[config.mk]
export PLATFORM = ihp-sg13g2
export DESIGN_NAME = staff_note_playback
export DESIGN_NICKNAME = d
export VERILOG_FILES = /design/src/rtl/staff_note_playback.sv
export SDC_FILE = /design/constraint.sdc
export NUM_CORES = 1
export LEC_CHECK = 0
export ABC_AREA = 1
export BUFFER_PORTS_ARGS = -buffer_cell sg13g2_buf_1
export CAP_MARGIN = 20
export CORE_MARGIN = 20
export CORE_UTILIZATION = 60
export CTS_BUF_LIST = sg13g2_buf_8
export DETAILED_ROUTE_END_ITERATION = 12
export PLACE_DENSITY = 0.86
export SKIP_CTS_REPAIR_TIMING = 1
export SLEW_MARGIN = 25
export SYNTH_ARGS = -nofsm -noshare
export SYNTH_HDL_FRONTEND = slang
export SYNTH_SLANG_ARGS = --single-unit
[constraint.sdc]
create_clock -name clk_in -period 2.42 [get_ports clk_in]
set_input_delay 0 -clock clk_in [delete_from_list [all_inputs] [get_ports clk_in]]
set_output_delay 0 -clock clk_in [all_outputs]
set_load 0.03 [all_outputs]
[src/rtl/staff_note_playback.sv]
// Staff playback sequencer: steps through stored staff cells on each sixteenth-note tick
// and turns voice changes into a MIDI note-off/note-on byte stream with valid/ready handshake.
module staff_note_playback #(
    parameter int         NUM_VOICES   = 5,
    parameter int         CELL_W       = 6,
    parameter logic [3:0] MIDI_CHANNEL = 4'h0,
    parameter logic [7:0] VELOCITY     = 8'h40,
    parameter int         RD_LATENCY   = 2
) (
    input  logic                     clk_in,
    input  logic                     rst_in,
    input  logic                     play_in,
    input  logic                     tick_in,
    input  logic [CELL_W-1:0]        start_cell_in,
    input  logic [CELL_W-1:0]        end_cell_in,
    output logic [CELL_W-1:0]        cell_addr_out,
    input  logic [12*NUM_VOICES-1:0] cell_data_in,
    output logic [7:0]               byte_out,
    output logic                     byte_valid_out,
    input  logic                     byte_ready_in,
    output logic [CELL_W-1:0]        current_cell_out,
    output logic                     busy_out,
    output logic                     tick_missed_out
);

    localparam int         SLOT_W   = $clog2(NUM_VOICES + 1);
    localparam int         CNT_W    = (RD_LATENCY < 2) ? 1 : $clog2(RD_LATENCY + 1);
    localparam logic [7:0] EMPTY    = 8'hFF;
    localparam logic [7:0] NOTE_OFF = {4'h8, MIDI_CHANNEL};
    localparam logic [7:0] NOTE_ON  = {4'h9, MIDI_CHANNEL};

    typedef enum logic [2:0] {
        STOPPED, IDLE, WAIT, LATCH, COMPARE, SEND, ADVANCE, FLUSH
    } state_t;

    state_t              state;
    logic [CNT_W-1:0]    cnt;
    logic [SLOT_W-1:0]   slot;
    logic [1:0]          byte_idx;
    logic [7:0]          msg_b1;
    logic [7:0]          msg_b2;
    logic                pend_on;
    logic [7:0]          pend_note;
    logic                flushing;
    logic [7:0]          note_q [NUM_VOICES];
    logic [7:0]          active [NUM_VOICES];
    logic [7:0]          cur_new;
    logic [7:0]          cur_act;
    logic                last_slot;

    // The rhythm nibbles share the cell word but have no meaning for playback.
    logic [4*NUM_VOICES-1:0] rhythm_bits;
    logic                    unused_rhythm;

    function automatic logic note_valid(input logic [7:0] n);
        return !n[7];
    endfunction

    always_comb begin
        rhythm_bits = '0;
        for (int i = 0; i < NUM_VOICES; i++) begin
            rhythm_bits[4*i +: 4] = cell_data_in[12*i+8 +: 4];
        end
    end
    assign unused_rhythm = ^rhythm_bits;

    assign cur_new   = note_q[slot];
    assign cur_act   = active[slot];
    assign last_slot = (slot == SLOT_W'(NUM_VOICES - 1));
    assign busy_out  = !(state == IDLE || state == STOPPED);

    always_ff @(posedge clk_in) begin
        if (rst_in) begin
            state            <= STOPPED;
            cell_addr_out    <= '0;
            current_cell_out <= '0;
            byte_out         <= '0;
            byte_valid_out   <= 1'b0;
            tick_missed_out  <= 1'b0;
            cnt              <= '0;
            slot             <= '0;
            byte_idx         <= '0;
            pend_on          <= 1'b0;
            flushing         <= 1'b0;
            for (int i = 0; i < NUM_VOICES; i++) active[i] <= EMPTY;
        end else begin
            tick_missed_out <= tick_in && busy_out;
            case (state)
                STOPPED: begin
                    cell_addr_out    <= start_cell_in;
                    current_cell_out <= start_cell_in;
                    flushing         <= 1'b0;
                    if (play_in) state <= IDLE;
                end
                IDLE: begin
                    if (!play_in) begin
                        slot     <= '0;
                        flushing <= 1'b1;
                        state    <= FLUSH;
                    end else if (tick_in) begin
                        cnt   <= CNT_W'(RD_LATENCY);
                        state <= WAIT;
                    end
                end
                WAIT: begin
                    if (cnt <= CNT_W'(1)) state <= LATCH;
                    else                  cnt   <= cnt - CNT_W'(1);
                end
                LATCH: begin
                    for (int i = 0; i < NUM_VOICES; i++) note_q[i] <= cell_data_in[12*i +: 8];
                    slot  <= '0;
                    state <= COMPARE;
                end
                COMPARE: begin
                    slot <= slot + SLOT_W'(1);
                    if (cur_new != cur_act) begin
                        active[slot] <= cur_new;
                        if (note_valid(cur_act)) begin
                            // Old note is released first; the new one rides along as a pending note-on.
                            byte_out       <= NOTE_OFF;
                            msg_b1         <= cur_act;
                            msg_b2         <= 8'h00;
                            byte_valid_out <= 1'b1;
                            byte_idx       <= '0;
                            pend_on        <= note_valid(cur_new);
                            pend_note      <= cur_new;
                            state          <= SEND;
                        end else if (note_valid(cur_new)) begin
                            byte_out       <= NOTE_ON;
                            msg_b1         <= cur_new;
                            msg_b2         <= VELOCITY;
                            byte_valid_out <= 1'b1;
                            byte_idx       <= '0;
                            pend_on        <= 1'b0;
                            state          <= SEND;
                        end else if (last_slot) begin
                            state <= ADVANCE;
                        end
                    end else if (last_slot) begin
                        state <= ADVANCE;
                    end
                end
                SEND: begin
                    if (byte_ready_in) begin
                        case (byte_idx)
                            2'd0: begin
                                byte_out <= msg_b1;
                                byte_idx <= 2'd1;
                            end
                            2'd1: begin
                                byte_out <= msg_b2;
                                byte_idx <= 2'd2;
                            end
                            default: begin
                                byte_idx <= '0;
                                if (pend_on) begin
                                    byte_out <= NOTE_ON;
                                    msg_b1   <= pend_note;
                                    msg_b2   <= VELOCITY;
                                    pend_on  <= 1'b0;
                                end else begin
                                    byte_valid_out <= 1'b0;
                                    if (flushing)                             state <= FLUSH;
                                    else if (slot == SLOT_W'(NUM_VOICES))     state <= ADVANCE;
                                    else                                      state <= COMPARE;
                                end
                            end
                        endcase
                    end
                end
                ADVANCE: begin
                    current_cell_out <= cell_addr_out;
                    cell_addr_out    <= (cell_addr_out == end_cell_in) ? start_cell_in
                                                                        : cell_addr_out + CELL_W'(1);
                    state            <= IDLE;
                end
                FLUSH: begin
                    if (slot == SLOT_W'(NUM_VOICES)) begin
                        state <= STOPPED;
                    end else begin
                        slot <= slot + SLOT_W'(1);
                        if (note_valid(cur_act)) begin
                            active[slot]   <= EMPTY;
                            byte_out       <= NOTE_OFF;
                            msg_b1         <= cur_act;
                            msg_b2         <= 8'h00;
                            byte_valid_out <= 1'b1;
                            byte_idx       <= '0;
                            pend_on        <= 1'b0;
                            state          <= SEND;
                        end
                    end
                end
                default: state <= STOPPED;
            endcase
        end
    end

endmodule

[ihp-sg13g2_excerpts/config.mk]
# From ihp-sg13g2/config.mk (excerpt)
# The design's config.mk overrides what is set with ?=.
export DONT_USE_CELLS += \
sg13g2_lgcp_1 \
sg13g2_sighold \
sg13g2_slgcp_1 \
sg13g2_dfrbp_2
export IO_PLACER_V ?= Metal2
export IO_PLACER_H ?= Metal3
export MIN_ROUTING_LAYER    ?= Metal2
export MAX_ROUTING_LAYER    ?= Metal5
[ihp-sg13g2_excerpts/tech.lef]
# From ihp-sg13g2/lef/sg13g2_tech.lef (excerpt)
LAYER Metal1
  TYPE ROUTING ;
  DIRECTION HORIZONTAL ;
  PITCH 0.42 ;
  WIDTH 0.16 ;
END Metal1
LAYER Metal2
  TYPE ROUTING ;
  DIRECTION VERTICAL ;
  PITCH 0.48 ;
  WIDTH 0.20 ;
END Metal2
LAYER Metal3
  TYPE ROUTING ;
  DIRECTION HORIZONTAL ;
  PITCH 0.42 ;
  WIDTH 0.20 ;
END Metal3
LAYER Metal4
  TYPE ROUTING ;
  DIRECTION VERTICAL ;
  PITCH 0.48 ;
  WIDTH 0.20 ;
END Metal4
LAYER Metal5
  TYPE ROUTING ;
  DIRECTION HORIZONTAL ;
  PITCH 0.42 ;
  WIDTH 0.20 ;
END Metal5
# From ihp-sg13g2/lef/sg13g2_stdcell.lef (excerpt)
SITE CoreSite
  CLASS CORE ;
  SIZE 0.48 BY 3.78 ;
END CoreSite
[ihp-sg13g2_excerpts/setRC.tcl]
# From ihp-sg13g2/setRC.tcl (excerpt)
# Resistance in kohm and capacitance in pF, per um of wire. Final timing uses extracted values instead.
set_layer_rc -layer Metal2 -resistance 2.53519E-03 -capacitance 1.69121E-04
set_layer_rc -layer Metal3 -resistance 1.54329E-03 -capacitance 1.82832E-04
set_layer_rc -layer Metal4 -resistance 6.31424E-04 -capacitance 1.66454E-04
set_layer_rc -layer Metal5 -resistance 6.84051E-04 -capacitance 8.57431E-05
set_wire_rc -signal -resistance 2.07259E-03 -capacitance 1.73072E-04
set_wire_rc -clock -resistance 2.48603E-03 -capacitance 1.44812E-04
[ihp-sg13g2_excerpts/cells.lib]
/* Excerpt of the cell library that the flow read, with its values unchanged. It holds, for a
   selection of cell families, the type with the most total area after synthesis (run 1). It also
   covers part of the worst setup path after synthesis (run 1). Some of that path's arcs have their
   delay table, with only the index points near the path's slews and loads. Where several tables fit
   an arc's edges, the slowest sets its delay; tables that set no delay on this path are left out.
   Everything else is left out. */
/* ihp-sg13g2/lib/sg13g2_stdcell_typ_1p20V_25C.lib */
library (sg13g2_stdcell_typ_1p20V_25C) {
  delay_model : table_lookup;
  capacitive_load_unit (1,pf);
  leakage_power_unit : "1pW";
  time_unit : "1ns";
  voltage_unit : "1V";
  input_threshold_pct_fall : 50;
  input_threshold_pct_rise : 50;
  nom_temperature : 25;
  nom_voltage : 1.2;
  output_threshold_pct_fall : 50;
  output_threshold_pct_rise : 50;
  slew_lower_threshold_pct_fall : 20;
  slew_lower_threshold_pct_rise : 20;
  slew_upper_threshold_pct_fall : 80;
  slew_upper_threshold_pct_rise : 80;
  operating_conditions (sg13g2_stdcell_typ_1p20V_25C) {
    process : 1;
    temperature : 25;
    voltage : 1.2;
  }
  lu_table_template (TIMING_DELAY_7x7ds1) {
    variable_1 : input_net_transition;
    variable_2 : total_output_net_capacitance;
  }
  cell (sg13g2_a21oi_1) {
    area : 9.072;
    cell_leakage_power : 114.477;
    pin (Y) {
      direction : "output";
      function : "!((A1*A2)+B1)";
      max_capacitance : 0.3;
    }
    pin (A1) {
      direction : "input";
      capacitance : 0.00301392;
      rise_capacitance : 0.00298592;
      fall_capacitance : 0.00304192;
    }
    pin (A2) {
      direction : "input";
      capacitance : 0.00304949;
      rise_capacitance : 0.00309582;
      fall_capacitance : 0.00300316;
    }
    pin (B1) {
      direction : "input";
      capacitance : 0.00287829;
      rise_capacitance : 0.0029488;
      fall_capacitance : 0.00280779;
    }
  }
  cell (sg13g2_buf_4) {
    area : 14.5152;
    pin (X) {
      direction : "output";
      function : "A";
      max_capacitance : 1.2;
      timing () {
        related_pin : "A";
        timing_sense : positive_unate;
        timing_type : combinational;
        cell_rise (TIMING_DELAY_7x7ds1) {
          index_1 ("0.0186, 0.0966");
          index_2 ("0.001, 0.0936");
          values ( \
            "0.0708627, 0.146472", \
            "0.112562, 0.189354" \
          );
        }
      }
    }
    pin (A) {
      direction : "input";
      capacitance : 0.00370215;
      rise_capacitance : 0.0038592;
      fall_capacitance : 0.00354511;
    }
  }
  cell (sg13g2_dfrbpq_1) {
    area : 48.9888;
    cell_leakage_power : 510.516;
    pin (Q) {
      direction : "output";
      function : "IQ";
      max_capacitance : 0.3;
      timing () {
        related_pin : "CLK";
        timing_sense : non_unate;
        timing_type : rising_edge;
        cell_rise (TIMING_DELAY_7x7ds1) {
          index_1 ("0.0186, 0.0966");
          index_2 ("0.001, 0.0234, 0.039");
          values ( \
            "0.156312, 0.221556, 0.264872", \
            "0.193883, 0.259702, 0.303134" \
          );
        }
      }
    }
    pin (CLK) {
      direction : "input";
      capacitance : 0.00276968;
      rise_capacitance : 0.00296935;
      fall_capacitance : 0.00253673;
    }
    pin (D) {
      direction : "input";
      capacitance : 0.00141962;
      rise_capacitance : 0.00140953;
      fall_capacitance : 0.00142972;
    }
    pin (RESET_B) {
      direction : "input";
      capacitance : 0.00508666;
      rise_capacitance : 0.00509659;
      fall_capacitance : 0.00507838;
    }
    ff (IQ,IQN) {
      clear : "RESET_B'";
      clocked_on : "CLK";
      next_state : "D";
    }
  }
  cell (sg13g2_inv_8) {
    area : 18.144;
    pin (Y) {
      direction : "output";
      function : "!(A)";
      max_capacitance : 2.4;
      timing () {
        related_pin : "A";
        timing_sense : negative_unate;
        timing_type : combinational;
        cell_fall (TIMING_DELAY_7x7ds1) {
          index_1 ("0.0186, 0.0966");
          index_2 ("0.001, 0.1872");
          values ( \
            "0.0159371, 0.0723144", \
            "0.0310848, 0.117886" \
          );
        }
      }
    }
    pin (A) {
      direction : "input";
      capacitance : 0.0224507;
      rise_capacitance : 0.0228521;
      fall_capacitance : 0.0220493;
    }
  }
  cell (sg13g2_mux2_1) {
    area : 18.144;
    cell_leakage_power : 246.339;
    pin (X) {
      direction : "output";
      function : "(!S*A0)+(S*A1)";
      max_capacitance : 0.3;
    }
    pin (A0) {
      direction : "input";
      capacitance : 0.00278055;
      rise_capacitance : 0.00282301;
      fall_capacitance : 0.00273808;
    }
    pin (A1) {
      direction : "input";
      capacitance : 0.00288461;
      rise_capacitance : 0.0029269;
      fall_capacitance : 0.00284232;
    }
    pin (S) {
      direction : "input";
      capacitance : 0.00505031;
      rise_capacitance : 0.00509659;
      fall_capacitance : 0.00500403;
    }
  }
  cell (sg13g2_nand2_1) {
    area : 7.2576;
    cell_leakage_power : 81.2456;
    pin (Y) {
      direction : "output";
      function : "!(A*B)";
      max_capacitance : 0.3;
      timing () {
        related_pin : "A";
        timing_sense : negative_unate;
        timing_type : combinational;
        cell_rise (TIMING_DELAY_7x7ds1) {
          index_1 ("0.0186, 0.0966");
          index_2 ("0.001, 0.0234");
          values ( \
            "0.022718, 0.0868603", \
            "0.0437056, 0.129513" \
          );
        }
      }
    }
    pin (A) {
      direction : "input";
      capacitance : 0.00288593;
      rise_capacitance : 0.00292764;
      fall_capacitance : 0.00284422;
    }
    pin (B) {
      direction : "input";
      capacitance : 0.00297812;
      rise_capacitance : 0.00309603;
      fall_capacitance : 0.0028602;
    }
  }
  cell (sg13g2_nor2_1) {
    area : 7.2576;
    cell_leakage_power : 82.9235;
    pin (Y) {
      direction : "output";
      function : "!(A+B)";
      max_capacitance : 0.3;
    }
    pin (A) {
      direction : "input";
      capacitance : 0.00304068;
      rise_capacitance : 0.00301218;
      fall_capacitance : 0.00306918;
    }
    pin (B) {
      direction : "input";
      capacitance : 0.00291906;
      rise_capacitance : 0.00299277;
      fall_capacitance : 0.00284534;
    }
  }
  cell (sg13g2_o21ai_1) {
    area : 9.072;
    pin (Y) {
      direction : "output";
      function : "!((A1+A2)*B1)";
      max_capacitance : 0.3;
      timing () {
        related_pin : "B1";
        timing_sense : negative_unate;
        timing_type : combinational;
        when : "(!A1 * A2)";
        cell_rise (TIMING_DELAY_7x7ds1) {
          index_1 ("0.0186, 0.0966, 0.174");
          index_2 ("0.001, 0.0234, 0.039");
          values ( \
            "0.0262113, 0.103863, 0.156151", \
            "0.049992, 0.147256, 0.200681", \
            "0.0625123, 0.18345, 0.241251" \
          );
        }
      }
    }
    pin (A1) {
      direction : "input";
      capacitance : 0.00337155;
      rise_capacitance : 0.00346418;
      fall_capacitance : 0.00327892;
    }
    pin (A2) {
      direction : "input";
      capacitance : 0.0033406;
      rise_capacitance : 0.00352754;
      fall_capacitance : 0.00315366;
    }
    pin (B1) {
      direction : "input";
      capacitance : 0.00320963;
      rise_capacitance : 0.00329962;
      fall_capacitance : 0.00311964;
    }
  }
}
The excerpt's cells in the synthesized netlist (run 1)
{"lib_cell": "dfrbpq_1", "count": 158, "total_area_um2": 7740.2}
{"lib_cell": "nand2_1", "count": 201, "total_area_um2": 1458.8}
{"lib_cell": "a21oi_1", "count": 89, "total_area_um2": 807.4}
{"lib_cell": "nor2_1", "count": 101, "total_area_um2": 733.0}
{"lib_cell": "mux2_1", "count": 40, "total_area_um2": 725.8}
{"lib_cell": "o21ai_1", "count": 76, "total_area_um2": 689.5}
{"lib_cell": "buf_4", "count": 6, "total_area_um2": 87.1}
{"lib_cell": "inv_8", "count": 1, "total_area_um2": 18.1}
{"lib_cell": "types not in the excerpt (25)", "count": 321, "total_area_um2": 2828.5}
{"lib_cell": "all cells", "count": 993, "total_area_um2": 15088.4}

Cell delays on the worst setup path before layout (run 1)
OpenSTA, ideal clock, no wires.
{"block": "synth_launch", "path_type": "register to register", "launch_clock_arrival_ns": 0.0000}
{"lib_cell": "dfrbpq_1", "arc": "CLK->Q", "edges": "rise->rise", "in_slew_ns": 0.0000, "fanout": 1, "load_pF": 0.0173, "arc_delay_ns": 0.1948}
{"lib_cell": "buf_16", "arc": "A->X", "edges": "rise->rise", "in_slew_ns": 0.0798, "fanout": 10, "load_pF": 0.0489, "arc_delay_ns": 0.0951}
{"lib_cell": "inv_8", "arc": "A->Y", "edges": "rise->fall", "in_slew_ns": 0.0288, "fanout": 5, "load_pF": 0.0279, "arc_delay_ns": 0.0266}
{"lib_cell": "buf_16", "arc": "A->X", "edges": "fall->fall", "in_slew_ns": 0.0187, "fanout": 10, "load_pF": 0.0309, "arc_delay_ns": 0.0685}
{"lib_cell": "nor3_2", "arc": "C->Y", "edges": "fall->rise", "in_slew_ns": 0.0218, "fanout": 8, "load_pF": 0.0344, "arc_delay_ns": 0.1988}
{"lib_cell": "nand2_1", "arc": "A->Y", "edges": "rise->fall", "in_slew_ns": 0.2476, "fanout": 1, "load_pF": 0.0022, "arc_delay_ns": 0.0826}
{"lib_cell": "nor2b_1", "arc": "B_N->Y", "edges": "fall->fall", "in_slew_ns": 0.0627, "fanout": 3, "load_pF": 0.0114, "arc_delay_ns": 0.1033}
{"lib_cell": "xnor2_1", "arc": "A->Y", "edges": "fall->rise", "in_slew_ns": 0.0496, "fanout": 1, "load_pF": 0.0057, "arc_delay_ns": 0.0933}
{"lib_cell": "nand2_2", "arc": "A->Y", "edges": "rise->fall", "in_slew_ns": 0.0846, "fanout": 1, "load_pF": 0.0058, "arc_delay_ns": 0.0579}
{"lib_cell": "nor2_2", "arc": "A->Y", "edges": "fall->rise", "in_slew_ns": 0.0419, "fanout": 1, "load_pF": 0.0057, "arc_delay_ns": 0.0608}
{"lib_cell": "nand2_2", "arc": "A->Y", "edges": "rise->fall", "in_slew_ns": 0.0472, "fanout": 4, "load_pF": 0.0140, "arc_delay_ns": 0.0662}
{"lib_cell": "nand2_1", "arc": "A->Y", "edges": "fall->rise", "in_slew_ns": 0.0577, "fanout": 2, "load_pF": 0.0058, "arc_delay_ns": 0.0495}
{"lib_cell": "nand2_1", "arc": "A->Y", "edges": "rise->fall", "in_slew_ns": 0.0438, "fanout": 2, "load_pF": 0.0083, "arc_delay_ns": 0.0703}
{"lib_cell": "nand2_2", "arc": "A->Y", "edges": "fall->rise", "in_slew_ns": 0.0832, "fanout": 6, "load_pF": 0.0262, "arc_delay_ns": 0.0833}
{"lib_cell": "nor2_2", "arc": "B->Y", "edges": "rise->fall", "in_slew_ns": 0.0741, "fanout": 2, "load_pF": 0.0083, "arc_delay_ns": 0.0471}
{"lib_cell": "nand2_2", "arc": "A->Y", "edges": "fall->rise", "in_slew_ns": 0.0436, "fanout": 1, "load_pF": 0.0039, "arc_delay_ns": 0.0310}
{"lib_cell": "buf_4", "arc": "A->X", "edges": "rise->rise", "in_slew_ns": 0.0324, "fanout": 9, "load_pF": 0.0321, "arc_delay_ns": 0.1038}
{"lib_cell": "buf_8", "arc": "A->X", "edges": "rise->rise", "in_slew_ns": 0.0491, "fanout": 10, "load_pF": 0.0341, "arc_delay_ns": 0.0837}
{"lib_cell": "nand2_1", "arc": "A->Y", "edges": "rise->fall", "in_slew_ns": 0.0316, "fanout": 1, "load_pF": 0.0031, "arc_delay_ns": 0.0432}
{"lib_cell": "o21ai_1", "arc": "B1->Y", "edges": "fall->rise", "in_slew_ns": 0.0329, "fanout": 1, "load_pF": 0.0014, "arc_delay_ns": 0.0320}
{"block": "synth_capture", "arrival_ns": 1.5918, "t_required_ns": 2.2912, "slack_ns": 0.6993}

==> impl_metrics.tcl, run 1 <==
set metrics [dict create \
    yosysMostFrequentCell "nand2_1" \
    grt_max_degree 17 \
    clockBufferDepth 3 \
    synth-main-ff-cell "dfrbpq_1" \
    h-tree-depth 5 \
    route.detailed.drc 0 \
    synth_area_per_cell_um2 15.19 \
    num_rows 41 \
    status "complete, but fails checks" \
    post-dp-hpwl_um 21850 \
    yosysWarnings 4 \
    clkSinkCount 158 \
    cts.clk_slew.worst_paths_ps 30 \
    crit_path_end_kind "flop" \
    clockRootBuffer "buf_8" \
    initial_core_util_pct 61.46 \
    io_pins 100 \
    final-setup-viol-count 0 \
    arrival_ps 2360 \
    wl_metal2_um 16890 \
    io_buffers 79 \
    tap_cells 0 \
    grt_antenna_before_repair 0 \
    fp.dieH_um 198.6 \
    drive_gt1_share_pct 6.389 \
    synth-seq-cells 158 \
    path_class "flop to flop" \
    cp_max_fo 8 \
    setup_tns_ps 0 \
    drv_cap 0 \
    synthTopCellsByArea "dfrbpq_1 51%, nand2_1 9.7%, a21oi_1 5.4%, nor2_1 4.9%, mux2_1 4.8%" \
    fin_nets 1423 \
    synth_cell_types 33 \
    hold_viol_final 0 \
    slew_headroom_pct 81.09 \
    hold_class "input port to flop" \
    wl_per_cell_um 24.07 \
    drv_fanout 1 \
    vias 7739 \
    synthCells 993 \
    worst_slew_pin_slew_ps 474.1 \
    finClkSkew_ps 12.63 \
    drtPass1Iterations 4 \
    syn-cell-area_um2 15090 \
    ir_worst_vdd_uv 8011 \
    grt_pass1_wl_um 45140 \
    ys_top_cells_by_count "201 x nand2_1, 158 x dfrbpq_1, 101 x nor2_1" \
    nFillCells 1032 \
    fmax_ghz 0.4559 \
    die_w_um 198.6 \
    ant_nets 0 \
    synth_top_area_share_pct 51.30 \
    rsz0062_at_grt "false" \
    dr_wl_metal3_um 12760 \
    start_kind "flop" \
    drt_iter0_drc 513 \
    holdPathStages 5 \
    cts_buffers 49 \
    clk-insertion-delay-late_ps 310 \
    via_per_inst 5.750 \
    wl_um 32390 \
    yosys.area.top_type "dfrbpq_1" \
    post-route-period-util_pct 90.65 \
    violations "max-fanout violations" \
    powerDensity_nw_per_um2 499.1 \
    cts_tree "built" \
    hold_ws_ps 27.92 \
    fin_util_pct 76.26 \
    n_antenna_cell 0 \
    gp_congestion 0.4992 \
    finalCriticalPeriod_ps 2194 \
    ys_seq_area_share_pct 51.30 \
    grt_pass1_vias 7047 \
    r2r_cells 19 \
    track_usage_pct 9.872 \
    die-area_um2 39430 \
    metal4_length_um 2721 \
    cp.required_ps 2580 \
    core_area_um2 24550 \
    p_leak_nw 489.8 \
    finalMaxSlewViolations 0 \
    overflow 0 \
    synthToLayoutAreaGrowth_pct 24.07 \
]
==> registers in the layout, summed over array words and instances, names as in the netlist, named ones only <==
name / cells
pend_on: 1
flushing: 1
msg_b2: 1
slot: 3
msg_b1: 8
active: 64
state: 3
byte_idx: 2
note_q: 40
cell_addr_out: 6
byte_out: 8
cnt: 2
tick_missed_out: 1
byte_valid_out: 1
pend_note: 8
current_cell_out: 6
==> placed cells by master (no fill, tap or decap) <==
master           n
nor3_1          14
nor4_1           1
nand2b_1        30
a22oi_1          3
xor2_1           2
inv_2            1
nand4_1          2
nand3b_1         2
and3_1           2
nor2_2           6
nor2_1         101
dfrbpq_1       156
buf_1          138
nor2b_1         22
dfrbpq_2         2
and2_1           1
dlygate4sd3_1   48
inv_8            1
nor3_2           1
o21ai_1         76
mux2_1          40
inv_4            1
nand3_1         65
nand2_1        201
nand2_2         17
xnor2_1          4
buf_8           51
inv_1           94
a221oi_1        10
a21oi_1         89
a21o_1           1
tiehi          158
buf_2            6
==> layout make-up <==
class	count	area [um^2]	share of cell area (%)
Sequential cell	158	7744	41.36
Multi-Input combinational cell	690	6240	33.33
Inverter	95	537.1	2.869
Clock inverter	2	10.89	0.05815
Timing Repair Buffer	194	1887	10.08
Tie cell	158	1147	6.125
Clock buffer	49	1156	6.174
==> final timing paths <==
check	startpoint	end	slack, ps
worst min-delay path	start_cell_in[4]	current_cell_out[4]	30
worst max-delay path	flop	msg_b1[2]	230
worst min register to register	active[6][5]	active[6][5]	290
worst max register to register	flop	msg_b1[2]	230
==> layer usage <==
| metal | track usage [%] | part of all wire, % | up-vias |
|---|---|---|---|
| Metal1 | - | - | 3907 |
| Metal4 | 0.6127 | 8.4 | 4 |
| Metal5 | 0 | 0.086 | - |
| Metal3 | 15.03 | 39 | 347 |
| Metal2 | 25.07 | 52 | 3481 |
==> cell families (layout without fill, tap and decap cells) <==
logic type                Yosys count  in the layout  synth area share (%)
DFF                               158            158                 51.30
muxes                              40             40                 4.810
xor gates and xnor gates            6              6                0.5772
AOI/OAI and AO/OA                 179            179                 11.18
and+or+nand+nor                   465            465                 24.78
buffers and inverters             144            340                 7.299
other                               1            158               0.04810
==> critical path, cell delays in order, from the launching register on <==
cell and delay, ps:
dfrbpq_2 230, buf_2 150, buf_2 130, nand2_1 40, nand3_1 180, nor2b_1 130, nor2b_1 150, nand2_1 90
nand2_1 50, nand2_2 50, nor2_2 70, nand2_2 90, nand2_1 60, nand2_1 90, nand2_2 110, nor2_2 60
nand2_2 80, buf_1 160, nand2_1 70, o21ai_1 50
==> per-stage QoR <==
stage	cells	power [mW]	area, um^2	setup WS [ps]
after global placement	1247	6.819	16770	279.2
after detailed placement	1247	6.895	16770	210.5
after floorplan	1150	6.201	16230	699.3
after global routing	1346	9.771	18720	22.04
after CTS	1298	9.195	17930	154.2
final	1346	9.344	18720	226.4
==> report_power, final <==
group          switching [mW]  internal [mW]
clock network           0.813           1.48
registers               0.303           4.37
logic                    1.53          0.838
total                    2.65           6.69
Power figures use the tool's default switching activity.
==> run 2: changes to the inputs <==
--- a/config.mk
+++ b/config.mk
@@ -8,7 +8,6 @@
 export ABC_AREA = 1
 export BUFFER_PORTS_ARGS = -buffer_cell sg13g2_buf_1
 export CAP_MARGIN = 20
-export CORE_MARGIN = 20
 export CORE_UTILIZATION = 60
 export CTS_BUF_LIST = sg13g2_buf_8
 export DETAILED_ROUTE_END_ITERATION = 12
==> run 2 against run 1 <==
The run still ends with max-fanout violations unresolved. Critical path depth is the same. Fmax is 1.1% lower. Sequential power about the same. Highest routed layer unchanged. Worst hold slack improved by 26 ps. Power decreased by 1.6%. Critical endpoint is now msg_b1[1]. Critical path type unchanged. Non-clock buffer count decreased by 7. Global-route usage rose by 0.15 points. Sequential share of layout area increased by 0.083 points. First-iteration DRC count rose by 3.5%. Combinational power decreased by 4%. Core utilization grew 0.061 points.
==> impl_metrics.tcl, run 2 (same netlist as run 1, synthesis figures left out) <==
set metrics [dict create \
    status "complete, but fails checks" \
    h-tree-depth 5 \
    netSwitchingFraction_pct 27.40 \
    start_kind "flop" \
    combPwrFrac_pct 24.7 \
    finalMaxSlewViolations 0 \
    final-setup-viol-count 0 \
    worst_slew_pin_slew_ps 487.6 \
    post-route-period-util_pct 91.65 \
    arrival_ps 2380 \
    ant_nets 0 \
    drtPass1Iterations 5 \
    fp.dieH_um 193.6 \
    post-dp-hpwl_um 21230 \
    io_buffers 79 \
    finalCriticalPeriod_ps 2218 \
    crit_path_end_kind "flop" \
    design_area_um2 18680 \
    wl_per_cell_um 22.46 \
    grt_pass1_vias 7039 \
    dr_wl_metal3_um 12280 \
    track_usage_pct 10.02 \
    p_leak_nw 482.6 \
    final_common_cell "nand2_1" \
    drt_iter0_drc 531 \
    route.detailed.drc 0 \
    rsz0062_at_grt "false" \
    hold_class "input port to flop" \
    timing.critical_path.mode_cell "nand2_1" \
    core_area_um2 24470 \
    largest_reg_flops 64 \
    cts_buffers 49 \
    via_per_inst 5.552 \
    clkSinkCount 158 \
    tap_cells 0 \
    finClkSkew_ps 9.814 \
    cp_slowest_stage_delay_ps 260 \
    hold_ws_ps 54.21 \
    hold_viol_final 0 \
    clk-insertion-delay-late_ps 310 \
    cts.clk_slew.worst_paths_ps 30 \
    wl_metal2_um 16240 \
    nFillCells 1056 \
    drv_fanout 1 \
    p_int_mw 6.677 \
    overflow 0 \
    critical_path.slowest_cell "dfrbpq_1" \
    synthToLayoutAreaGrowth_pct 23.80 \
    violations "max-fanout violations" \
    final_cell_mix "201 x nand2_1, 158 x tiehi, 157 x dfrbpq_1, 129 x buf_1, 101 x nor2_1" \
    setup_tns_ps 0 \
    biggestRegsByFlops "active x64, note_q x40" \
    ir_worst_vdd_uv 10230 \
    slew_headroom_pct 80.55 \
    num_rows 41 \
    clockBufferDepth 3 \
    fin_util_pct 76.32 \
    cp_max_fo 8 \
    crit_family "simple AND/OR/NAND/NOR gates" \
    vias 7434 \
    fmax_ghz 0.4509 \
    drive_gt1_share_pct 6.423 \
    gp_congestion 0.5116 \
    die_w_um 193.6 \
    fin_nets 1416 \
    multi_input_area_um2 6240 \
    seq_area_um2 7742 \
    cp.required_ps 2580 \
    pwr-share-clk_pct 24.7 \
    die-area_um2 37470 \
    powerDensity_nw_per_um2 492.4 \
    switchingPower_mw 2.520 \
    metal4_length_um 1540 \
    wl_um 30080 \
    path_cells "buf_2 > buf_2 > buf_1 > a21oi_1 > nand2_1 > nand3_1 > nand2_1 > xnor2_1 > nand2_1 > nor2_2 > nand2_2 > nand2_1 > nand2_1 > nand2_2 > nor2_2 > nand2_2 > buf_1 > nand2_1 > o21ai_1" \
    grt_max_degree 17 \
    critPathBufInv 4 \
    dpl_cell_area_um2 16710 \
    clockRootBuffer "buf_8" \
    n_antenna_cell 0 \
    grt_antenna_before_repair 0 \
    initial_core_util_pct 61.65 \
    cts_tree "built" \
    grt_pass1_wl_um 43720 \
    io_pins 100 \
    largest_register "active" \
    path_class "flop to flop" \
    total_power_mw 9.197 \
    pwr-share-seq_pct 50.6 \
    drv_cap 0 \
]
-- run 2: area by class of cell --
type / instances / area share [%]
multi-input cells: 690 / 33.40
repair buffers: 187 / 9.888
inverters: 95 / 2.875
clock inverters: 2 / 0.05828
flip-flops and latches: 158 / 41.45
clock buffers: 49 / 6.187
tie cells: 158 / 6.139
-- run 2: metal layers --
metal | vias up | part of all wire, % | track usage [%]
Metal1 | 3891 | - | -
Metal2 | 3285 | 54 | 25.63
Metal3 | 256 | 41 | 15.43
Metal5 | - | 0.050 | 0
Metal4 | 2 | 5.1 | 0.04743
-- run 2: worst reg2reg max path, stage by stage, from the launching register on --
cell and delay [ps]:
dfrbpq_1 260, buf_2 180, buf_2 160, buf_1 110
a21oi_1 40, nand2_1 40, nand3_1 80, nand2_1 110
xnor2_1 110, nand2_1 80, nor2_2 60, nand2_2 90
nand2_1 80, nand2_1 110, nand2_2 120, nor2_2 60
nand2_2 70, buf_1 160, nand2_1 90, o21ai_1 60
-- run 2: worst paths after layout --
path	start	endpoint	slack, ps	cells past startpoint
worst min-delay path	byte_ready_in	state[1]	50	5
worst min register to register	msg_b1[3]	msg_b1[3]	290	2
worst max register to register	flop	msg_b1[1]	200	19
worst max-delay path	flop	msg_b1[1]	200	19
-- run 2: power groups by stage --
stage	Clock (mW)	Sequential [mW]	Combinational (mW)
finish	2.27	4.65	2.27
global route	2.40	4.70	2.51
CTS	2.28	4.65	2.18
detailed placement	0	4.67	2.17
global placement	0	4.66	2.10
floorplan	0	4.66	1.54
-- run 2: through the flow --
step           cells  setup WS [ps]
3_5_place_dp    1239          179.0
4_1_cts         1290          169.1
6_report        1339          202.0
5_1_grt         1339          31.48
2_1_floorplan   1150          699.3
3_3_place_gp    1239          301.6
==> run 3: changes to the inputs <==
--- a/config.mk
+++ b/config.mk
@@ -11,7 +11,7 @@
 export CORE_UTILIZATION = 60
 export CTS_BUF_LIST = sg13g2_buf_8
 export DETAILED_ROUTE_END_ITERATION = 12
-export PLACE_DENSITY = 0.86
+export PLACE_DENSITY_LB_ADDON = 0.2
 export SKIP_CTS_REPAIR_TIMING = 1
 export SLEW_MARGIN = 25
 export SYNTH_ARGS = -nofsm -noshare
==> run 3 against run 2 <==
Power rose by 0.79%. Critical path type unchanged. Worst hold slack got worse by 54 ps. Largest cell class unchanged. Cell count rose by 0.60%. Clock power barely moved. Flip-flop and latch count did not move. The run still ends with max-fanout violations unresolved. Worst setup slack got worse by 2.0 ps. Highest routed layer is now Metal4. Critical path depth fell by 2.
==> impl_metrics.tcl, run 3 (same netlist as run 1, synthesis figures left out) <==
set metrics [dict create \
    dpl_worst_slack_ps 203.9 \
    die_w_um 193.6 \
    grt_pass1_vias 7117 \
    hold_class "input port to flop" \
    vias 7494 \
    arrival_ps 2370 \
    powerDensity_nw_per_um2 495.8 \
    p_leak_nw 479.7 \
    synthToLayoutAreaGrowth_pct 23.91 \
    drt_iter0_drc 482 \
    biggestRegsByFlops "active x64, note_q x40" \
    clockRootBuffer "buf_8" \
    wl_per_cell_um 22.65 \
    core_area_um2 24470 \
    largest_reg_flops 64 \
    cp.required_ps 2570 \
    io_buffers 79 \
    drive_gt1_share_pct 6.385 \
    route.detailed.drc 0 \
    io_pins 100 \
    switchingPower_mw 2.574 \
    post-dp-hpwl_um 21310 \
    initial_core_util_pct 61.65 \
    grt_pass1_wl_um 43900 \
    clkSinkCount 158 \
    pwr-share-seq_pct 50.2 \
    clockBufferDepth 3 \
    cts_buffers 49 \
    die-area_um2 37470 \
    combPwrFrac_pct 25.0 \
    start_kind "flop" \
    cp_max_fo 8 \
    cts.clk_slew.worst_paths_ps 30 \
    final_cell_mix "201 x nand2_1, 158 x dfrbpq_1, 158 x tiehi, 138 x buf_1, 101 x nor2_1" \
    p_int_mw 6.695 \
    fp.dieH_um 193.6 \
    dpl_cell_area_um2 16760 \
    slew_headroom_pct 83.02 \
    worst_slew_pin_slew_ps 425.7 \
    grt_max_degree 17 \
    drv_cap 0 \
    num_rows 41 \
    gp_congestion 0.4873 \
    h-tree-depth 5 \
    dp_cells 1249 \
    finalCriticalPeriod_ps 2220 \
    hold_ws_ps 0.01882 \
    tap_cells 0 \
    nFillCells 1064 \
    grt_antenna_before_repair 0 \
    final-setup-viol-count 0 \
    finalMaxSlewViolations 0 \
    fmax_ghz 0.4505 \
    violations "max-fanout violations" \
    drv_fanout 1 \
    drtPass1Iterations 4 \
    fin_ws_ps 200.0 \
    clk-insertion-delay-late_ps 310 \
    netSwitchingFraction_pct 27.77 \
    crit_path_end_kind "flop" \
    ant_nets 0 \
    pwr-share-clk_pct 24.8 \
    final_cells 1347 \
    overflow 0 \
    path_class "flop to flop" \
    total_power_mw 9.270 \
    n_antenna_cell 0 \
    hold_viol_final 0 \
    wl_um 30510 \
    status "complete, but fails checks" \
    fin_nets 1424 \
    via_per_inst 5.563 \
    cts_tree "built" \
    ir_worst_vdd_uv 12990 \
    finClkSkew_ps 15.35 \
    largest_register "active" \
    post-route-period-util_pct 91.73 \
    final_common_cell "nand2_1" \
    design_area_um2 18700 \
    track_usage_pct 10.04 \
]
-- run 3: cell count changes in the layout (fill, tap and decap cells not counted) --
cell	delta
buf_1	+9
dlygate4sd3_1	-2
buf_4	+1
dfrbpq_2	-1
buf_2	+2
dfrbpq_1	+1
buf_8	-2
-- run 3: layout make-up --
class	instances	area, um^2	share of cell area (%)
inverter	95	537.1	2.873
sequential	158	7740	41.40
clock inverter	2	10.89	0.05823
clock buffer	49	1156	6.182
multi-input combinational	690	6240	33.38
timing repair buffer	195	1865	9.977
tie	158	1147	6.134
-- run 3: final timing paths --
check | startpoint | end | slack [ps] | depth (start not counted)
hold reg to reg | active[7][6] | active[7][6] | 290 | 2
setup reg to reg | flop | msg_b1[6] | 200 | 17
hold / removal | start_cell_in[4] | cell_addr_out[4] | 0.02 | 5
setup / recovery | flop | msg_b1[6] | 200 | 17
-- run 3: per-stage QoR --
step	setup TNS [ps]	utilization, %
finish	0	76.39
global route	-29.41	76.39
CTS	0	73.23
detailed placement	0	68.46
global placement	0	68.46
floorplan	0	-
-- run 3: power groups by stage --
stage	clock network, mW	registers (mW)	logic [mW]
final	2.29	4.66	2.32
after detailed placement	0	4.67	2.20
after CTS	2.28	4.65	2.22
after global placement	0	4.66	2.16
after floorplan	0	4.66	1.54
after global routing	2.41	4.71	2.57
-- run 3: worst max-delay path, stage by stage (launching register included) --
cell and delay, ps:
dfrbpq_1 280, buf_1 190, buf_2 160, nand2_1 90, nand3_1 80, nor2b_1 160, nor2b_1 110, xnor2_1 110
nand2_1 50, nor2_2 40, nand2_2 60, nand2_1 70, nand2_1 80, nand2_2 130, nor2_2 90, nand2_2 80
buf_1 160, o21ai_1 150
-- run 3: routing by layer --
layer	part of all wire [%]	vias to the layer above	global-route usage [%]	wire, um
Metal1	-	3903	-	-
Metal2	54	3380	24.80	16480
Metal3	42	211	16.20	12730
Metal4	4.3	0	0	1301
Metal5	0	-	0	0
